**config.mk**
```make
export PLATFORM = ihp-sg13g2
export DESIGN_NAME = risc_control_fsm
export DESIGN_NICKNAME = d
export VERILOG_FILES = /design/src/rtl/risc_control_fsm.sv
export SDC_FILE = /design/constraint.sdc
export NUM_CORES = 1
export LEC_CHECK = 0
export ABC_CLOCK_PERIOD_IN_PS = 2800
export BUFFER_PORTS_ARGS = -buffer_cell sg13g2_buf_2
export CAP_MARGIN = 30
export CORE_AREA = 20 20 83 86
export CTS_CLUSTER_DIAMETER = 150
export DETAILED_ROUTE_END_ITERATION = 8
export DIE_AREA = 0 0 103 106
export PLACE_DENSITY = 0.54
export REMOVE_ABC_BUFFERS = 1
export SLEW_MARGIN = 10
export SYNTH_ARGS = -nofsm -noshare
export SYNTH_HDL_FRONTEND = slang
export SYNTH_SLANG_ARGS = --single-unit
```
**constraint.sdc**
```tcl
create_clock -name clk -period 2.8 [get_ports clk]
set_clock_uncertainty 0.1 [all_clocks]
set_input_delay 0.14 -clock clk [delete_from_list [all_inputs] [get_ports clk]]
set_output_delay 0.14 -clock clk [all_outputs]
set_load 0.01 [all_outputs]
```
**src/rtl/risc_control_fsm.sv**
```systemverilog
// risc_control_fsm: multicycle controller for the Simple RISC Machine.
// Each instruction passes through fetch, decode, execute and writeback.
// The controller drives the decoder's nsel, every datapath load/select strobe,
// the PC/IR controls and the memory command.
//
// Optional feature: define RISC_CTRL_IRQ_EN to enable the level-input
// interrupt. A rising edge of irq latches a pending request. The request is
// taken at the next instruction boundary through IRQ_SAVE and IRQ_VEC.
// With the macro undefined, irq is ignored and irq_ack and load_vec stay 0.
//
// Ports:
//   clk, reset         rising-edge clock; synchronous active-high reset
//   opcode, op         instruction bits 15:13 and 12:11 from the decoder
//   irq                level interrupt request (RISC_CTRL_IRQ_EN only)
//   nsel, vsel, write  register file select, writeback source, write enable
//   loada..loads       datapath A/B/C/status loads; asel/bsel operand selects
//   load_ir, load_pc   IR and PC loads; reset_pc/load_vec select the PC source
//   addr_sel,load_addr memory address source and data-address register load
//   mem_cmd            MNONE/MREAD/MWRITE
//   halted, irq_ack    HALT indicator; one-cycle interrupt acknowledge
module risc_control_fsm #(
  parameter int unsigned STATE_W = 5,
  parameter logic [1:0]  MNONE   = 2'b00,
  parameter logic [1:0]  MREAD   = 2'b01,
  parameter logic [1:0]  MWRITE  = 2'b10
) (
  input  logic       clk,
  input  logic       reset,
  input  logic [2:0] opcode,
  input  logic [1:0] op,
  input  logic       irq,
  output logic [1:0] nsel,
  output logic [1:0] vsel,
  output logic       write,
  output logic       loada,
  output logic       loadb,
  output logic       loadc,
  output logic       loads,
  output logic       asel,
  output logic       bsel,
  output logic       load_ir,
  output logic       load_pc,
  output logic       reset_pc,
  output logic       load_vec,
  output logic       addr_sel,
  output logic       load_addr,
  output logic [1:0] mem_cmd,
  output logic       halted,
  output logic       irq_ack
);

  typedef enum logic [STATE_W-1:0] {
    StRst, StIf1, StIf2, StUpdatePc, StDecode, StMovImm, StGetA, StGetB, StAluOp,
    StWriteRd, StAddrCalc, StLoadAddr, StMemRd, StLdrWb, StStrGetd, StStrPass,
    StMemWr, StHalt
`ifdef RISC_CTRL_IRQ_EN
    , StIrqSave, StIrqVec
`endif
  } state_e;

  state_e state_q, state_d;
  state_e fetch_st;  // where an instruction boundary actually goes

  logic [4:0] instr;
  logic is_mov_imm, is_mov_reg, is_alu, is_cmp, is_ldr, is_str, is_halt;

  assign instr      = {opcode, op};
  assign is_mov_imm = (instr == 5'b110_10);
  assign is_mov_reg = (instr == 5'b110_00);
  assign is_alu     = (opcode == 3'b101);
  assign is_cmp     = (instr == 5'b101_01);
  assign is_ldr     = (instr == 5'b011_00);
  assign is_str     = (instr == 5'b100_00);
  assign is_halt    = (opcode == 3'b111);

`ifdef RISC_CTRL_IRQ_EN
  logic irq_prev_q, pending_q, pending_d, irq_edge;

  assign irq_edge = irq & ~irq_prev_q;
  // IRQ_SAVE consumes the request, but an edge arriving that same cycle is kept.
  assign pending_d = (state_q == StIrqSave) ? irq_edge : (pending_q | irq_edge);
  assign fetch_st  = pending_q ? StIrqSave : StIf1;

  always_ff @(posedge clk) begin
    if (reset) begin
      irq_prev_q <= 1'b0;
      pending_q  <= 1'b0;
    end else begin
      irq_prev_q <= irq;
      pending_q  <= pending_d;
    end
  end
`else
  logic unused_irq;
  assign unused_irq = irq;
  assign fetch_st   = StIf1;
`endif

  always_ff @(posedge clk) begin
    if (reset) state_q <= StRst;
    else       state_q <= state_d;
  end

  always_comb begin
    state_d   = state_q;
    nsel      = 2'b00;
    vsel      = 2'b00;
    write     = 1'b0;
    loada     = 1'b0;
    loadb     = 1'b0;
    loadc     = 1'b0;
    loads     = 1'b0;
    asel      = 1'b0;
    bsel      = 1'b0;
    load_ir   = 1'b0;
    load_pc   = 1'b0;
    reset_pc  = 1'b0;
    load_vec  = 1'b0;
    addr_sel  = 1'b0;
    load_addr = 1'b0;
    mem_cmd   = MNONE;
    halted    = 1'b0;
    irq_ack   = 1'b0;

    case (state_q)
      StRst: begin
        reset_pc = 1'b1;
        load_pc  = 1'b1;
        state_d  = StIf1;
      end
      StIf1: begin
        addr_sel = 1'b1;
        mem_cmd  = MREAD;
        state_d  = StIf2;
      end
      StIf2: begin
        addr_sel = 1'b1;
        mem_cmd  = MREAD;
        load_ir  = 1'b1;
        state_d  = StUpdatePc;
      end
      StUpdatePc: begin
        load_pc = 1'b1;
        state_d = StDecode;
      end
      StDecode: begin
        if (is_mov_imm)                           state_d = StMovImm;
        else if (is_mov_reg)                      state_d = StGetB;
        else if (is_alu || is_ldr || is_str)      state_d = StGetA;
        else if (is_halt)                         state_d = StHalt;
        else                                      state_d = fetch_st;  // NOP
      end
      StMovImm: begin
        vsel    = 2'b01;
        write   = 1'b1;
        state_d = fetch_st;
      end
      StGetA: begin
        loada   = 1'b1;
        state_d = is_alu ? StGetB : StAddrCalc;
      end
      StGetB: begin
        nsel    = 2'b10;
        loadb   = 1'b1;
        state_d = StAluOp;
      end
      StAluOp: begin
        // The IR is stable here, so the instruction bits qualify the strobes.
        if (is_cmp) begin
          loads   = 1'b1;
          state_d = fetch_st;
        end else begin
          asel    = is_mov_reg;
          loadc   = 1'b1;
          state_d = StWriteRd;
        end
      end
      StWriteRd: begin
        nsel    = 2'b01;
        vsel    = 2'b11;
        write   = 1'b1;
        state_d = fetch_st;
      end
      StAddrCalc: begin
        bsel    = 1'b1;
        loadc   = 1'b1;
        state_d = StLoadAddr;
      end
      StLoadAddr: begin
        load_addr = 1'b1;
        state_d   = is_ldr ? StMemRd : StStrGetd;
      end
      StMemRd: begin
        mem_cmd = MREAD;
        state_d = StLdrWb;
      end
      StLdrWb: begin
        mem_cmd = MREAD;
        nsel    = 2'b01;
        write   = 1'b1;
        state_d = fetch_st;
      end
      StStrGetd: begin
        nsel    = 2'b01;
        loadb   = 1'b1;
        state_d = StStrPass;
      end
      StStrPass: begin
        asel    = 1'b1;
        loadc   = 1'b1;
        state_d = StMemWr;
      end
      StMemWr: begin
        mem_cmd = MWRITE;
        state_d = fetch_st;
      end
      StHalt: begin
        halted  = 1'b1;
        state_d = StHalt;
      end
`ifdef RISC_CTRL_IRQ_EN
      StIrqSave: begin
        nsel    = 2'b11;
        vsel    = 2'b10;
        write   = 1'b1;
        irq_ack = 1'b1;
        state_d = StIrqVec;
      end
      StIrqVec: begin
        load_pc  = 1'b1;
        load_vec = 1'b1;
        // The handler's first instruction is always fetched before another
        // request is taken.
        state_d  = StIf1;
      end
`endif
      default: state_d = StRst;
    endcase
  end

endmodule

```
==> results of run 1 <==
-- worst paths after layout --
| path | startpoint | to | slack, ns | cells past startpoint |
|---|---|---|---|---|
| setup / recovery | state_q[2] | loads | 1.47 | 5 |
| hold reg to reg | state_q[4] | state_q[4] | 0.24 | 1 |
| hold / removal | reset | state_q[4] | 0.04 | 2 |
| setup reg to reg | state_q[0] | state_q[4] | 1.58 | 6 |
-- cells by family (layout without fill, tap and decap cells) --
family                 after synthesis  count (layout)  share of synthesized area, %
flip-flops                           5               5                          18.2
buffers and inverters               16              45                          17.5
other                                2               7                          1.08
XOR/XNOR                             1               1                          1.08
AND/OR/NAND/NOR                     64              64                          42.6
AO/OA/AOI/OAI                       26              26                          19.4
-- per-layer routing --
layer / wire (um) / up-vias
Metal1: - / 455
Metal3: 1570 / 15
Metal4: 78 / 0
Metal2: 1460 / 373
Metal5: 0 / -
-- cell usage in the layout, fill, tap and decap left out, types with 2 or more instances in the layout --
cell,n
a21o_1,3
a21oi_1,12
a221oi_1,2
a22oi_1,2
buf_1,10
buf_2,28
dfrbpq_1,5
inv_1,6
nand2_1,11
nand2b_1,4
nand3_1,9
nor2_1,10
nor2_2,2
nor2b_1,7
nor3_1,7
nor4_1,5
o21ai_1,7
or2_1,3
or3_1,2
tiehi,5
tielo,2
-- worst reg2reg max path, stage by stage (launching register included) --
cell,delay (ns)
dfrbpq_1,0.20
buf_1,0.15
nor2_2,0.09
nand4_1,0.13
o21ai_1,0.11
nand3_1,0.11
a221oi_1,0.18
-- area by class of cell --
class | instances | area [um2] | share of cell area (%)
Sequential cell | 5 | 245 | 16.2
Tie cell | 7 | 50.8 | 3.36
Clock buffer | 3 | 27.2 | 1.80
Inverter | 6 | 34.5 | 2.28
Clock inverter | 1 | 5.44 | 0.360
Multi-Input combinational cell | 91 | 849 | 56.2
Timing Repair Buffer | 35 | 299 | 19.8
-- metrics by stage --
stage	utilization [%]	std cells	power, uW	setup WS, ns	area (um2)
finish	40.0	148	222	1.47	1510
global route	40.0	148	240	1.34	1510
CTS	40.0	148	224	1.45	1510
detailed placement	39.2	144	184	1.59	1480
global placement	39.2	144	183	1.58	1480
floorplan	-	109	152	1.77	1180
-- power breakdown --
group / switching, uW / internal [uW]
sequential: 3.43 / 103
combinational: 45.4 / 31.3
clock: 17.1 / 22.0
==> flow_summary.toml, run 1 <==
[clocking]
h-tree-depth = 1
cts_setup_buffers = 0
clockRootBuffer = "buf_2"
clkTransAtPathRegs_ns = 0.04
clock_sinks = 5
tritoncts = "done"
cts.repair.resized = 0
clk_latency_ns = 0.14
ctsHoldBuffers = 0
numCtsBuffers = 3
clock_path_buffers = 2

[layout]
top_register = "state_q"
largest_reg_flops = 5
fill_cells = 276
top_regs = "state_q: 5 flops"
num_antenna_cells = 0
nets = 157
area_growth_pct = 12.4
drive_gt1_share_pct = 20.9

[floorplanning]
dieHeight_um = 106
io_pins = 29
die_area_um2 = 10900
start_util_pct = 35.6
die_w_um = 103
taps = 0
core-area_um2 = 3770
rows = 16

[route]
drtPass1Iterations = 4
ant_nets = 0
wl_um = 3110
vias = 843
initialDrtViolationCount = 87
via_per_inst = 5.70
drc = 0
wl_per_cell_um = 21.0

[critical_path]
cp-end-kind = "output pin"
critical_path.cell_chain = "buf_1 -> inv_1 -> nand2_1 -> nor4_1 -> buf_2"
cp.required_ns = 2.56
cp-start-kind = "flop"
cp_slowest_cell = "dfrbpq_1"
critical_path_buf_inv_count = 3
critPathKind = "flop to output pin"
cp.arrival_ns = 1.09
crit_family = "buffers and inverters"
slowest_delay_ns = 0.25
path_max_fanout = 8

[yosys]
synth_cell_types = 29
synth_ff_type = "dfrbpq_1"
synth_commonest_cells = "12 x a21oi_1, 11 x nand2_1, 10 x nor2_1, 9 x nand3_1"
synth_top_area_share_pct = 18.2
synth_warnings = 1
syn-instance-count = 114
synth_most_common_cell = "a21oi_1"
syn_avg_cell_area_um2 = 11.8
synth_area_um2 = 1340
seq_area_frac_synth_pct = 18.2
ys_ff_latch = 5
synth_area_leaders = "dfrbpq_1 18%, a21oi_1 8.1%, buf_16 6.7%"
yosysTopAreaCell = "dfrbpq_1"

[global_routing]
grt_util_metal2_pct = 10.7
grt_pass1_vias = 914
grt-ovfl-total = 0
grt_pass1_wl_um = 5330
grt_max_degree = 9
antenna_found_initial = 0
top_usage_layer = "Metal2"
grt.metal4_usage_pct = 0
use_metal3_pct = 7.31
grt.total_usage_pct = 4.37

[sta]
setup_violations = 0
setup-tns-final_ns = 0
fin_crit_ns = 1.33
rsz0062_at_grt = "no"
hold_viol = 0
slew_viol_final = 0
slew-limit-headroom_pct = 92.1
hold_slack_ns = 0.0377
drv_fanout = 0
fin_crit_sh_pct = 47.5
worst_pin_slew_ns = 0.198
max_clock_freq_mhz = 752

[hold_path]
hold_path_class = "input pin to flop"

[power]
powerDensity_nw_per_um2 = 147
p_leak_uw = 0.141
vdd.ir_drop.worst_mv = 1.04

[run]
maxCapViolCount = 0

[outcome]
run_status = "complete, no violations"

[place]
gp_congestion = 0.541
port_buffers = 25
hpwl_um = 2630
No activity file was read; power rests on OpenSTA's default activity.
==> run 2, diff against run 1 <==
--- a/config.mk
+++ b/config.mk
@@ -5,7 +5,7 @@
 export SDC_FILE = /design/constraint.sdc
 export NUM_CORES = 1
 export LEC_CHECK = 0
-export ABC_CLOCK_PERIOD_IN_PS = 2800
+export ABC_CLOCK_PERIOD_IN_PS = 1300
 export BUFFER_PORTS_ARGS = -buffer_cell sg13g2_buf_2
 export CAP_MARGIN = 30
 export CORE_AREA = 20 20 83 86
==> constraint.sdc (replaced) <==
create_clock -name clk -period 1.3 [get_ports clk]
set_clock_uncertainty 0.1 [all_clocks]
set_input_delay 0.065 -clock clk [delete_from_list [all_inputs] [get_ports clk]]
set_output_delay 0.065 -clock clk [all_outputs]
set_load 0.01 [all_outputs]
==> run 2 against run 1 <==
  * Combinational power up 120%
  * Power up 120%
  * Count of clock-buffer cells in the layout unchanged
  * Non-clock buffer count up 1
  * Register-to-register slack worse by 1.4 ns
  * Global-route usage down 0.096 points
  * Via count up 2.0%
  * Wire length up 0.35%
  * Flip-flop and latch count unchanged
  * Die area unchanged
  * Clock power up 120%
==> flow_summary.toml, run 2 (same netlist as run 1, synthesis figures left out) <==
[place]
port_buffers = 25
place_inst = 144
gp_congestion = 0.546
hpwl_um = 2630
place_worst_setup_slack_ns = 0.206

[critical_path]
crit_top_cell = "buf_2"
cp.arrival_ns = 1.02
cp-startpoint = "state_q[3]"
cp.required_ns = 1.13
critPathKind = "flop to output pin"
cp_slowest_cell = "dfrbpq_1"
cp-end-kind = "output pin"
critical_path.cell_chain = "buf_2 -> buf_1 -> xor2_1 -> and4_1 -> buf_2"
r2r-start = "state_q[1]"
path_max_fanout = 8
cp-start-kind = "flop"
slowest_delay_ns = 0.26

[floorplanning]
die_w_um = 103
taps = 0
start_util_pct = 35.6
rows = 16
core-area_um2 = 3770
io_pins = 29
dieHeight_um = 106
die_area_um2 = 10900

[clocking]
tritoncts = "done"
h-tree-depth = 1
numCtsBuffers = 3
clock_path_buffers = 2
clock_sinks = 5
clk_latency_ns = 0.14
clockRootBuffer = "buf_2"
clkTransAtPathRegs_ns = 0.04

[power]
p_leak_uw = 0.143
powerDensity_nw_per_um2 = 314
vdd.ir_drop.worst_mv = 1.08
fin_total_pwr_uw = 483

[sta]
fin_crit_ns = 1.18
drv_fanout = 0
rsz0062_at_grt = "no"
setup-tns-final_ns = 0
slew-limit-headroom_pct = 92.2
worst_pin_slew_ns = 0.196
worst_slack_ns = 0.116
hold_viol = 0
max_clock_freq_mhz = 844
setup_violations = 0
fin_crit_sh_pct = 91.1
slew_viol_final = 0

[hold_path]
hold_path_class = "input pin to flop"
hold_start = "opcode[1]"

[route]
initialDrtViolationCount = 59
wl_um = 3130
drc = 0
vias = 860
drtPass1Iterations = 4
ant_nets = 0
via_per_inst = 5.77
wl_per_cell_um = 21.0

[layout]
drive_gt1_share_pct = 24.2
largest_reg_flops = 5
fin_cells = 149
layout_commonest_cell = "buf_2"
nets = 158
area_growth_pct = 14.4
final_cell_mix = "32 x buf_2, 12 x a21oi_1, 10 x nand2_1, 10 x nor2_1, 9 x nand3_1"
top_regs = "state_q: 5 flops"
num_antenna_cells = 0
top_register = "state_q"
fill_cells = 253

[global_routing]
grt_max_degree = 9
grt_pass1_wl_um = 5210
grt_pass1_vias = 895
antenna_found_initial = 0
grt-ovfl-total = 0
grt.total_usage_pct = 4.28

[outcome]
run_status = "complete, no violations"

[run]
maxCapViolCount = 0
[run 2: cell count changes in the layout (fill, tap and decap cells not counted), sizes merged]
cell         previous run  this run
dlygate4sd3             0         1
[run 2: repair_timing]
action / CTS / global route
gates resized for setup: 0 / 2
hold endpoints to repair: 1 / 0
hold buffers: 1 / 0
setup buffers: 0 / 0
setup endpoints to repair: 0 / 1
[run 2: layout make-up]
class                      instances  area, um2  share of cell area, %
multi-input combinational         91        853                   55.4
timing repair buffer              36        323                   21.0
sequential                         5        245                   15.9
tie                                7       50.8                   3.30
inverter                           6       34.5                   2.24
clock buffer                       3       27.2                   1.77
clock inverter                     1       5.44                  0.354
[run 2: power breakdown]
part           internal, uW  switching [uW]  total [uW]
combinational          71.7            95.5         167
sequential              221            10.1         231
clock                  47.5            37.4        85.0
[run 2: worst max-delay path: cells and delay by family (launching register included)]
family | cells | cell delay (ns)
xor gates and xnor gates | 1 | 0.11
buffers and inverters | 3 | 0.34
DFF | 1 | 0.26
and+or+nand+nor | 1 | 0.16
[run 2: path summary, 6_finish.rpt]
path         cells past startpoint  slack [ns]         end
max                              5        0.12       loadb
min                              4        0.16  state_q[0]
max reg2reg                      5        0.20  state_q[0]
min reg2reg                      2        0.30  state_q[3]
[run 2: per-layer routing]
metal | global-route usage, % | wire [um]
Metal5 | 0 | 0
Metal4 | 0 | 61
Metal3 | 7.24 | 1580
Metal2 | 10.3 | 1480
[run 2: stage by stage]
| stage | hold WS (ns) | utilization [%] | cell area [um2] |
|---|---|---|---|
| floorplan | 0.0208 | - | 1180 |
| global placement | 0.115 | 39.3 | 1480 |
| detailed placement | 0.109 | 39.3 | 1480 |
| CTS | 0.159 | 40.6 | 1530 |
| global route | 0.174 | 40.8 | 1540 |
| finish | 0.164 | 40.8 | 1540 |
